===== config.mk =====
export PLATFORM = ihp-sg13g2
export DESIGN_NAME = fifo_unpacker
export DESIGN_NICKNAME = d
export VERILOG_FILES = /design/src/rtl/fifo_unpacker_pkg.sv /design/src/rtl/fifo_unpacker.sv
export SDC_FILE = /design/constraint.sdc
export NUM_CORES = 1
export LEC_CHECK = 0
export ABC_AREA = 1
export BUFFER_PORTS_ARGS = -buffer_cell sg13g2_buf_2
export CORE_MARGIN = 17
export CORE_UTILIZATION = 49
export DETAILED_ROUTE_END_ITERATION = 10
export PLACE_DENSITY = 0.76
export SYNTH_ARGS = -nofsm -noshare
export SYNTH_HDL_FRONTEND = slang
export SYNTH_SLANG_ARGS = --single-unit

===== constraint.sdc =====
create_clock -name clk_i -period 0.9 [get_ports clk_i]
set_input_delay 0.18 -clock clk_i [delete_from_list [all_inputs] [get_ports clk_i]]
set_output_delay 0.18 -clock clk_i [all_outputs]
set_load 0.01 [all_outputs]

===== src/rtl/fifo_unpacker_pkg.sv =====
// Shared types and helpers for the fifo_unpacker word-to-chunk serialiser.
package fifo_unpacker_pkg;

  // IDLE: no word held; SHIFT: word held and presented chunk by chunk.
  typedef enum logic {
    IDLE  = 1'b0,
    SHIFT = 1'b1
  } state_t;

  // Chunk-index width; kept at least one bit so degenerate ratios still elaborate far enough to report.
  function automatic int unsigned idx_width(input int unsigned ratio);
    return (ratio > 1) ? $clog2(ratio) : 1;
  endfunction

endpackage


===== src/rtl/fifo_unpacker.sv =====
// Pops IN_W-bit words from a FWFT fifo and emits them as RATIO chunks of OUT_W bits, LSB chunk first.
module fifo_unpacker
  import fifo_unpacker_pkg::*;
#(
  parameter int unsigned IN_W  = 16,
  parameter int unsigned OUT_W = 4
) (
  input  logic             clk_i,
  input  logic             rst_i,
  input  logic             fifo_empty_i,
  input  logic [IN_W-1:0]  fifo_dout_i,
  output logic             fifo_read_o,
  input  logic             flush_i,
  output logic             out_valid_o,
  input  logic             out_ready_i,
  output logic [OUT_W-1:0] out_data_o,
  output logic             out_last_o
);
  localparam int unsigned RATIO = IN_W / OUT_W;
  localparam int unsigned IDX_W = idx_width(RATIO);
  localparam logic [IDX_W-1:0] LAST_IDX = IDX_W'(RATIO - 1);

  if (((IN_W % OUT_W) != 0) || (RATIO < 2)) begin : g_bad_ratio
    $error("fifo_unpacker: IN_W must be an integer multiple of OUT_W with IN_W/OUT_W >= 2");
  end

  state_t                       r_state;
  logic [IN_W-1:0]              r_word;
  logic [IDX_W-1:0]             r_idx;
  logic                         r_valid;
  logic [OUT_W-1:0]             r_data;
  logic                         r_last;

  logic [RATIO-1:0][OUT_W-1:0]  w_word_chunks;
  logic [IDX_W-1:0]             w_idx_inc;
  logic                         w_handshake;
  logic                         w_at_last;
  logic                         w_pop;

  assign w_word_chunks = r_word;
  assign w_idx_inc     = r_idx + 1'b1;
  assign w_handshake   = r_valid & out_ready_i;
  assign w_at_last     = (r_idx == LAST_IDX);

  // Pop when idle, or when the final chunk leaves and another word is waiting; flush and reset suppress it.
  assign w_pop = ~rst_i & ~fifo_empty_i & ~flush_i &
                 ((r_state == IDLE) | (w_handshake & w_at_last));

  assign fifo_read_o = w_pop;
  assign out_valid_o = r_valid;
  assign out_data_o  = r_data;
  assign out_last_o  = r_last;

  // Chunk data and last flag are precomputed for the next index so all outputs stay register-driven.
  always_ff @(posedge clk_i or posedge rst_i) begin
    if (rst_i) begin
      r_state <= IDLE;
      r_word  <= '0;
      r_idx   <= '0;
      r_valid <= 1'b0;
      r_data  <= '0;
      r_last  <= 1'b0;
    end else if (w_pop) begin
      r_state <= SHIFT;
      r_word  <= fifo_dout_i;
      r_idx   <= '0;
      r_valid <= 1'b1;
      r_data  <= fifo_dout_i[OUT_W-1:0];
      r_last  <= 1'b0;
    end else begin
      case (r_state)
        SHIFT: begin
          if (flush_i || (w_handshake && w_at_last)) begin
            r_state <= IDLE;
            r_word  <= '0;
            r_idx   <= '0;
            r_valid <= 1'b0;
            r_data  <= '0;
            r_last  <= 1'b0;
          end else if (w_handshake) begin
            r_idx  <= w_idx_inc;
            r_data <= w_word_chunks[w_idx_inc];
            r_last <= (w_idx_inc == LAST_IDX);
          end
        end
        default: begin
          r_state <= IDLE;
        end
      endcase
    end
  end
endmodule

# Word-level counts from Yosys, hierarchy flattened
# Index checks and enable logic that the tools add are counted.
totals:
  reg_bits: 25
  latchBits: 0
  ram_bits: 0
  rom_bits: 0
  output_inout_bits: 7
  mem_count: 0
classes:
  addsub: 1
  multipliers: 0
  div: 0
  order_cmp: 1
  eq_ne: 2
  n_shift: 0
  muxes: 23
  n_bitwise: 10
  reduce_logical: 7
ops:
  columns: ["op", "count"]
  rows:
  - ["16-bit 2-to-1 mux", 3]
  - ["4-bit 2-to-1 mux", 5]
  - ["1-bit 2-to-1 mux", 10]
  - ["4-bit binary-select mux with 2-bit select", 1]
  - ["2-bit 2-to-1 mux", 4]
  - ["1-bit bitwise AND", 5]
  - ["2-bit == test, second input constant", 2]
  - ["1-bit inverter", 4]
  - ["2-bit AND reduction", 2]
  - ["2-bit nonzero test", 2]
  - ["2-bit by 3-bit < comparator with 1-bit output, second input constant", 1]
  - ["3-bit nonzero test", 1]
  - ["2-bit by 1-bit adder with 2-bit output, second input constant", 1]
  - ["1-bit logical AND", 1]
  - ["1-bit logical OR", 1]
  - ["1-bit OR", 1]

# Logic depth before layout (Yosys ltp)
# Gate-level depths: netlist of the first run.
logic_depth:
  depth_word: 7
  mapped_depth: 9
  mapped_depth_nobuf: 9

# Worst setup path before layout of the first run
# Ideal clock, no wire load.
synth_path:
  path_kind: "register to register"
  startpoint: "register r_valid (netlist: out_valid_o)"
  endpoint: "register r_data[0] (netlist: out_data_o[0])"
  setup_time_ps: 117
  t_arrival_ps: 822
  setup_slack_ps: -39
  path_stages_with_launch: 10
  synth_period_minus_slack_ps: 939
  path_cell_list: "dfrbpq_1 -> nand2_2 -> nor2_1 -> nor2b_1 -> nor2b_2 -> buf_8 -> nand2_1 -> nand2_1 -> nand2_1 -> nand2_1"
synth_between:
  elab_chain_len: 6
synth_rtl:
  columns: ["element", "line_no", "text"]
  rows:
  - ["from (decl)", "fifo_unpacker.sv:30", "logic r_valid;"]
  - ["from (signal assigned)", "fifo_unpacker.sv:60", "r_valid <= 1'b0;"]
  - ["from (signal assigned)", "fifo_unpacker.sv:67", "r_valid <= 1'b1;"]
  - ["from (signal assigned)", "fifo_unpacker.sv:77", "r_valid <= 1'b0;"]
  - ["1-bit bitwise AND (*)", "fifo_unpacker.sv:42", "assign w_handshake = r_valid & out_ready_i;"]
  - ["1-bit bitwise AND (*)", "fifo_unpacker.sv:47", "((r_state == IDLE) | (w_handshake & w_at_last));"]
  - ["1-bit OR (*)", "fifo_unpacker.sv:47", null]
  - ["1-bit bitwise AND (*)", "fifo_unpacker.sv:46", "assign w_pop = ~rst_i & ~fifo_empty_i & ~flush_i &"]
  - ["net fifo_read_o", "fifo_unpacker.sv:12", "output logic fifo_read_o,"]
  - ["3-bit nonzero test (no line) or 2-bit nonzero test (tied branches)", null, null]
  - ["2-bit AND reduction (no line)", null, null]
  - ["to (signal assigned)", "fifo_unpacker.sv:68", "r_data <= fifo_dout_i[OUT_W-1:0];"]
  - ["to (signal assigned)", "fifo_unpacker.sv:82", "r_data <= w_word_chunks[w_idx_inc];"]
  - ["to (decl)", "fifo_unpacker.sv:31", "logic [OUT_W-1:0] r_data;"]
# The timed path passes the listed nets; every way through them passes the cells marked *. The select of a mux whose other input is x is not followed.
# A chain may end at the register's enable or synchronous reset.

# Final worst setup path of the first run
layout_path:
  startpoint: "register r_valid (netlist: out_valid_o)"
  endpoint: "register r_word[2]"
layout_between:
  elab_chain_len: 6
layout_rtl:
  columns: ["element", "line_no", "text"]
  rows:
  - ["1-bit bitwise AND (*)", "fifo_unpacker.sv:42", null]
  - ["1-bit bitwise AND", "fifo_unpacker.sv:47", null]
  - ["1-bit OR", "fifo_unpacker.sv:47", null]
  - ["1-bit bitwise AND", "fifo_unpacker.sv:46", null]
  - ["2-bit nonzero test (no line)", null, null]
  - ["2-bit AND reduction (no line)", null, null]
  - ["to (signal assigned)", "fifo_unpacker.sv:65", "r_word <= fifo_dout_i;"]
  - ["to (decl)", "fifo_unpacker.sv:28", "logic [IN_W-1:0] r_word;"]
# Mark *: on every way between the ends. The rest lies on a longest branch, timed or not.

==> results of run 1 <==
-- power by group through the flow --
stage          Clock (mW)  Combinational (mW)  Sequential (mW)
2_1_floorplan           0               0.300             1.87
6_report            0.354               0.600             1.85
4_1_cts             0.365               0.570             1.84
3_5_place_dp            0               0.532             1.87
5_1_grt             0.410               0.672             1.85
3_3_place_gp            0               0.508             1.87
-- state kept, by name, summed over array words and instances (netlist names) --
register and count:
out_data_o 4, out_last_o 1, out_valid_o 1, r_idx 2, r_state 1, r_word 16
-- metrics by stage --
stage                util  setup TNS, ns
floorplan               -        -0.0365
global placement    0.644          -1.46
detailed placement  0.644          -2.84
CTS                 0.680          -2.43
global route        0.701          -4.53
finish              0.701          -3.06
-- metal layers --
metal,vias to the layer above,track usage
Metal3,39,0.0862
Metal5,-,0
Metal2,558,0.186
Metal4,0,0
Metal1,678,-
-- area by class of cell --
| class | instances | area share |
|---|---|---|
| Clock inverter | 3 | 0.00528 |
| Multi-Input combinational cell | 109 | 0.313 |
| Sequential cell | 25 | 0.398 |
| Clock buffer | 5 | 0.0147 |
| Inverter | 26 | 0.0510 |
| Timing Repair Buffer | 71 | 0.218 |
-- final timing paths --
| path | slack (ns) | start | end |
|---|---|---|---|
| worst max-delay path | -0.17 | out_valid_o | r_word[2] |
| worst min-delay path | 0.13 | fifo_dout_i[4] | r_word[4] |
| worst max register to register | -0.17 | out_valid_o | r_word[2] |
| worst min register to register | 0.30 | out_last_o | out_last_o |
| max in group asynchronous | 0.33 | rst_i | r_word[13] |
| min in group asynchronous | 0.38 | rst_i | out_last_o |
-- placed cells by master (no fill, tap or decap), drive strengths merged --
master and count:
dfrbpq 25, a21oi 2, nand3 10, nor3 2
nand2 66, o21ai 16, inv 29, nor2b 3
buf 76, a21o 2, nand4 3, nor2 5
-- worst register-to-register path, stage delays in order, from the launching register on --
cell and delay (ns):
dfrbpq_2 0.21, nand2_2 0.07, buf_4 0.10, inv_4 0.02, nand2_2 0.05, nand2_2 0.04, nand2_2 0.07, nand2_2 0.05
nand2_2 0.09, buf_8 0.11, inv_4 0.05, o21ai_1 0.09
-- kinds of logic (layout without fill, tap and decap cells) --
| group | count (synthesis) | after routing | share of synthesized area |
|---|---|---|---|
| compound gates | 20 | 20 | 0.0807 |
| flops | 25 | 25 | 0.524 |
| buf+inv | 28 | 105 | 0.0807 |
| simple gates | 89 | 89 | 0.314 |
-- repair_timing --
item / in CTS / in global routing
cloned: 0 / 0
pin swaps: 6 / 7
resized for setup: 10 / 13
endpoints found under the setup margin: 26 / 26
setup buffers: 9 / 3
==> flow_summary.ini, run 1 <==
[cts]
clk_path_buf_depth = 2
cts_tree = done
htreeDepth = 2
cts_hold_buf = 0
clockRootBuffer = buf_2
insertion_delay_ns = 0.21
path_clk_slew_ns = 0.08
cts_buffers = 5
cts.sinks = 25

[sta]
fin_skew_ns = 0.00595
setup_viol = 26
drv_slew = 0
hold_violations = 0
max_freq_mhz = 937
relSlewSlack = 0.932
final.min_clock_period_ns = 1.07
tightest_slew_ns = 0.172
whs_ns = 0.128
finalWorstSetupSlack_ns = -0.167
min_period_over_period = 1.19
rsz0062_at_grt = yes
drv_fanout = 0

[yosys]
netlist_instances = 162
synth.most_common_cell = nand2_1
synth.avg_cell_area_sq_um = 14.4
seq_area_frac_synth = 0.524
yosys_most_used_dff = dfrbpq_1
yosys-top-cells-count = nand2_1 (58), dfrbpq_1 (25), inv_1 (22)
ys_warn_count = 1
synth_top_area_share = 0.524
syn_nets = 183
ys_ff_latch = 25
synth_cell_types = 19
synth_area_leaders = dfrbpq_1 (52%), nand2_1 (18%), o21ai_1 (6.2%)
synth_top_cell_by_area = dfrbpq_1
syn-cell-area_sq_um = 2340

[cells_and_area]
ff_latch_area_sq_um = 1230
syn_to_final_growth_pct = 32.4
multiInputGateArea_sq_um = 967
insertedDiodeCount = 0
final_nets = 259
final_area_sq_um = 3090
layoutNonFillerInstCount = 239
drive_above_1_share = 0.339
n_fill_cell = 232

[detailed_routing]
drt_pass1_iterations = 4
route.metal4.wl_um = 186
post_drt_wl_per_cell_um = 20.4
vias_per_cell = 5.33
wl_metal2_um = 2870
routed-wl-metal3_um = 1810
postRouteAntennaNets = 0
drt-initial-drc-count = 95
drc = 0
dr.max_layer_used = Metal4
wirelength_um = 4870
routed-via-count = 1275

[pwr]
power.density_nw_per_um2 = 905
peakVddDrop_mv = 16.4
combPwrFrac = 0.214
p_switching_uw = 623
p_total_mw = 2.80
leakage_nw = 98.6
switching_share = 0.223
clkPwrFrac = 0.126
p_seq_frac = 0.659
p_int_mw = 2.18

[place]
dp.cells = 221
place_congestion = 0.478
place_area_sq_um = 2840
io_buffers = 27
pre_cts_slack_ns = -0.139
dp_hpwl_um = 3720

[global_route]
grt_use_total = 0.0647
grt_overflow = 0
antenna_found_initial = 0
grt_max_degree = 9
grt_pass1_vias = 1281
grt_pass1_wl_um = 7620

[outcome]
status = finished, violations left
failed_checks = negative setup slack

[floorplanning]
fp.dieW_um = 103
die_h_um = 103
core_area_sq_um = 4410
die_area_sq_um = 10600
rows = 17
io_pins = 28
num_tap_cells = 0
floorplan.initialDensity = 0.530

[worst_setup_path]
setup.worst_path.start_class = flip-flop
critPathMaxStageDelay_ns = 0.21
critPathMaxFanout = 8
path_buf_inv = 4
cp-end-kind = flip-flop
critical-path-top-delay-family = simple AND/OR/NAND/NOR gates
crit_path_frequent_cell = nand2_2
path_cells = nand2_2 -> buf_4 -> inv_4 -> nand2_2 -> nand2_2 -> nand2_2 -> nand2_2 -> nand2_2 -> buf_8 -> inv_4 -> o21ai_1
crit_slowest_cell = dfrbpq_2
path_class = flip-flop to flip-flop
cp.depth = 11
reg2reg_depth = 11
cp_data_required_time_ns = 0.98
cp.arrival_ns = 1.15

[run]
max_cap_viol_count = 0

[worst_hold_path]
holdCritPathClass = input pin to flip-flop
whs_path_depth = 3
No activity file was read; power rests on OpenSTA's default activity.
==> run 2: changes to the inputs <==
BUFFER_PORTS_ARGS = -buffer_cell sg13g2_buf_4   (was -buffer_cell sg13g2_buf_2)
CORE_UTILIZATION = 28   (was 49)
PLACE_DENSITY = 0.53   (was 0.76)
==> run 2 against run 1 <==
The run still ends with negative setup slack unresolved. Maximum frequency grew 6.7%. Design area up 4.2%. Core utilization shrank 29 points. Clock skew barely moved. Non-clock buffer count down 4. Sequential power barely moved.
==> flow_summary.ini, run 2 (synthesis gave the netlist of run 1 again) <==
[worst_hold_path]
min_to = r_word[14]
whs_path_depth = 3
holdCritPathClass = input pin to flip-flop
hp-start = fifo_dout_i[14]

[cts]
htreeDepth = 2
cts_buffers = 5
cts_hold_buf = 0
insertion_delay_ns = 0.20
clk_path_buf_depth = 2
cts.sinks = 25
cts_tree = done
path_clk_slew_ns = 0.05
clockRootBuffer = buf_4

[floorplanning]
floorplan.initialDensity = 0.296
die_h_um = 125
io_pins = 28
num_tap_cells = 0
core_area_sq_um = 7890
rows = 23
die_area_sq_um = 15700
fp.dieW_um = 125

[cells_and_area]
final_cell_mix = nand2_1 (42), buf_4 (33), buf_1 (28), nand2_2 (24), inv_1 (23)
n_fill_cell = 520
ff_latch_area_sq_um = 1230
largest_reg_flops = 16
syn_to_final_growth_pct = 38.0
final_nets = 255
insertedDiodeCount = 0
layout_commonest_cell = nand2_1
final_area_sq_um = 3220
utilization = 0.409
top_register = r_word
drive_above_1_share = 0.362
multiInputGateArea_sq_um = 996

[run]
max_cap_viol_count = 0

[detailed_routing]
vias_per_cell = 4.89
wirelength_um = 4650
routed-via-count = 1149
drt-initial-drc-count = 63
post_drt_wl_per_cell_um = 19.8
drc = 0
postRouteAntennaNets = 0
drt_pass1_iterations = 4

[pwr]
power.density_nw_per_um2 = 912
leakage_nw = 306
p_total_mw = 2.94
peakVddDrop_mv = 4.97

[sta]
hold_violations = 0
fin_skew_ns = 0.00549
finalWorstSetupSlack_ns = -0.0999
rsz0062_at_grt = yes
setup_viol = 25
max_freq_mhz = 1000
min_period_over_period = 1.11
final.min_clock_period_ns = 1.00
finalSetupTns_ns = -1.47
relSlewSlack = 0.928
drv_fanout = 0
whs_ns = 0.145
drv_slew = 0
tightest_slew_ns = 0.182

[place]
place_area_sq_um = 2970
dp_hpwl_um = 3590
place_congestion = 0.491
io_buffers = 27

[worst_setup_path]
r2r_slack_ns = -0.1
critPathMaxFanout = 7
cp_data_required_time_ns = 0.98
path_cells = nand2_2 -> nor2_2 -> buf_2 -> nor2_2 -> buf_1 -> nand3_1 -> nand2_2 -> nand2_1 -> nand2_1
cp-end-kind = flip-flop
reg2reg_depth = 9
r2r-start = out_valid_o
path_class = flip-flop to flip-flop
critPathMaxStageDelay_ns = 0.20
setup.worst_path.start_class = flip-flop
crit_slowest_cell = dfrbpq_2
r2r_end = out_data_o[2]
cp.arrival_ns = 1.08

[global_route]
grt_pass1_vias = 1277
grt_max_degree = 9
antenna_found_initial = 0
grt_overflow = 0
grt_use_total = 0.0434
grt_pass1_wl_um = 7500

[outcome]
failed_checks = negative setup slack
status = finished, violations left
## run 2: metal layers
| metal | GRT usage | vias up | wire length [um] |
|---|---|---|---|
| Metal2 | 0.105 | 467 | 2420 |
| Metal5 | 0 | - | 0 |
| Metal1 | - | 674 | - |
| Metal3 | 0.0724 | 8 | 2170 |
| Metal4 | 0 | 0 | 50 |
## run 2: timing repair
item	in CTS	in global routing
setup buffers	7	4
resized for setup	18	13
pin swaps	6	8
hold endpoints to repair	0	0
setup endpoints to repair	23	25
## run 2: worst max-delay path, delay by kind of cell (launching register included)
| family | cells | cell delay, ns |
|---|---|---|
| simple gates | 7 | 0.51 |
| flops | 1 | 0.20 |
| buf+inv | 2 | 0.17 |
## run 2: final cells by class
class,count,share of cell area
Clock inverter,3,0.00506
Clock buffer,5,0.0225
Timing Repair Buffer,67,0.229
Inverter,26,0.0529
Multi-Input combinational cell,109,0.309
Sequential cell,25,0.382
## run 2: per-stage QoR
| stage | cells | setup WS (ns) |
|---|---|---|
| CTS | 232 | -0.0832 |
| detailed placement | 218 | -0.125 |
| finish | 235 | -0.0999 |
| global route | 235 | -0.185 |
| global placement | 218 | -0.116 |
| floorplan | 162 | -0.0145 |
## run 2: worst max-delay path by stage
stage / start / to / slack, ns / cells after the start
4_1_cts: r_idx[0] / fifo_read_o / -0.08 / 6
6_report: out_valid_o / out_data_o[2] / -0.1 / 9
3_5_place_dp: flush_i / r_word[10] / -0.12 / 9
5_1_grt: r_idx[1] / out_data_o[0] / -0.19 / 9
2_1_floorplan: out_valid_o / out_valid_o / -0.01 / 8
3_3_place_gp: flush_i / r_word[8] / -0.12 / 9
## run 2: power by group
part / switching [mW] / internal, mW
clock network: 0.247 / 0.216
logic: 0.311 / 0.309
registers: 0.0708 / 1.79
==> run 3: changes to the inputs <==
SKIP_CTS_REPAIR_TIMING = 1   (was unset)
==> run 3 against run 2 <==
The flow still finishes with violations (negative setup slack). Global-route usage shrank 0.098 points. Count of clock-buffer cells in the layout unchanged. Core utilization shrank 0.21 points. Highest routed layer is now Metal5.
==> flow_summary.ini, run 3 (synthesis gave the netlist of run 1 again) <==
[sta]
tightest_slew_ns = 0.188
final.min_clock_period_ns = 1.01
finalSetupTns_ns = -1.20
setup_viol = 24
finalWorstSetupSlack_ns = -0.112
hold_violations = 0
drv_slew = 0
rsz0062_at_grt = yes
relSlewSlack = 0.925
fin_skew_ns = 0.00471
max_freq_mhz = 988
min_period_over_period = 1.12
drv_fanout = 0

[cells_and_area]
syn_to_final_growth_pct = 37.3
top_register = r_word
final_area_sq_um = 3210
largest_reg_flops = 16
layout_commonest_cell = nand2_1
final_cell_mix = nand2_1 (49), buf_4 (32), buf_1 (29), inv_1 (24), dfrbpq_1 (22)
utilization = 0.407
drive_above_1_share = 0.328
insertedDiodeCount = 0
final_nets = 255
layoutNonFillerInstCount = 235

[detailed_routing]
drc = 0
routed-via-count = 1158
wirelength_um = 4550
vias_per_cell = 4.93
drt-initial-drc-count = 45
postRouteAntennaNets = 0
drt_pass1_iterations = 4
post_drt_wl_per_cell_um = 19.3

[global_route]
grt_pass1_wl_um = 7320
grt_use_total = 0.0424
grt_overflow = 0
antenna_found_initial = 0
grt_max_degree = 9
grt_pass1_vias = 1241

[cts]
path_clk_slew_ns = 0.05
cts_tree = done
insertion_delay_ns = 0.20
cts.sinks = 25
cts_buffers = 5
htreeDepth = 2
clockRootBuffer = buf_4
clk_path_buf_depth = 2

[worst_setup_path]
critical-path-top-delay-family = simple AND/OR/NAND/NOR gates
path_buf_inv = 2
critPathMaxFanout = 2
cp.arrival_ns = 0.83
r2r-start = r_idx[0]
cp_data_required_time_ns = 0.72
crit_slowest_cell = dfrbpq_2
cp-end-kind = primary output
setup.worst_path.start_class = flip-flop
r2r_end = out_data_o[2]
startpoint = r_idx[0]
critPathMaxStageDelay_ns = 0.20
path_cells = nand2_2 -> nor2_2 -> nor2b_2 -> nor2b_2 -> buf_2 -> buf_8
reg2reg_depth = 9
r2r_slack_ns = -0.07
crit_path_frequent_cell = nor2b_2
path_class = flip-flop to primary output

[floorplanning]
die_h_um = 125
rows = 23
die_area_sq_um = 15700
core_area_sq_um = 7890
floorplan.initialDensity = 0.296
num_tap_cells = 0
io_pins = 28
fp.dieW_um = 125

[place]
place_congestion = 0.491
dp_hpwl_um = 3590
pre_cts_slack_ns = -0.125
io_buffers = 27
dp.cells = 218
place_area_sq_um = 2970

[outcome]
failed_checks = negative setup slack
status = finished, violations left

[worst_hold_path]
whs_path_depth = 3
min_to = r_word[14]
hp-start = fifo_dout_i[14]
holdCritPathClass = input pin to flip-flop

[pwr]
peakVddDrop_mv = 5.24
power.density_nw_per_um2 = 911
leakage_nw = 309

[run]
max_cap_viol_count = 0
run 3: cell types whose count changed in the layout (fill, tap and decap cells not counted):
cell,previous run,this run
buf_8,2,3
buf_4,33,32
nor2b_1,1,0
inv_2,3,2
inv_1,23,24
nor2b_2,2,3
nand2_2,24,17
buf_1,28,29
buf_2,9,8
nand2_1,42,49
run 3: cell type report:
cell class | count | area (sq um)
Fill cell | 513 | 4680
Timing Repair Buffer | 67 | 746
Clock buffer | 5 | 72.6
Sequential cell | 25 | 1230
Multi-Input combinational cell | 109 | 974
Inverter | 26 | 169
Clock inverter | 3 | 16.3
run 3: worst register-to-register path, stage delays in order, from the launching register on:
cell      delay [ns]
dfrbpq_2        0.19
nand2_2         0.05
nor2_2          0.05
buf_1           0.08
nor2_2          0.11
buf_1           0.09
nand3_1         0.10
nand2_2         0.09
nand2_1         0.06
nand2_1         0.04
run 3: power breakdown:
part           switching [mW]  total (mW)  internal (mW)
Sequential             0.0671        1.86           1.79
Clock                   0.246       0.462          0.215
Combinational           0.300       0.606          0.306
run 3: worst max path at each step:
stage | end | slack (ns) | depth (start not counted)
after global placement | r_word[8] | -0.12 | 9
after CTS | fifo_read_o | -0.19 | 6
final | fifo_read_o | -0.11 | 6
after global routing | out_data_o[1] | -0.19 | 9
after floorplan | out_valid_o | -0.01 | 8
after detailed placement | r_word[10] | -0.12 | 9
run 3: metal layers:
metal | routed length, um | global-route usage | vias up
Metal3 | 2150 | 0.0717 | 5
Metal1 | - | - | 672
Metal2 | 2380 | 0.101 | 478
Metal5 | 3 | 0 | -
Metal4 | 9 | 0 | 3
run 3: through the flow:
step / hold slack, ns / total power [mW]
2_1_floorplan: 0.268 / 2.17
3_3_place_gp: 0.282 / 2.45
3_5_place_dp: 0.283 / 2.45
4_1_cts: 0.138 / 2.92
5_1_grt: 0.138 / 3.09
6_report: 0.146 / 2.92
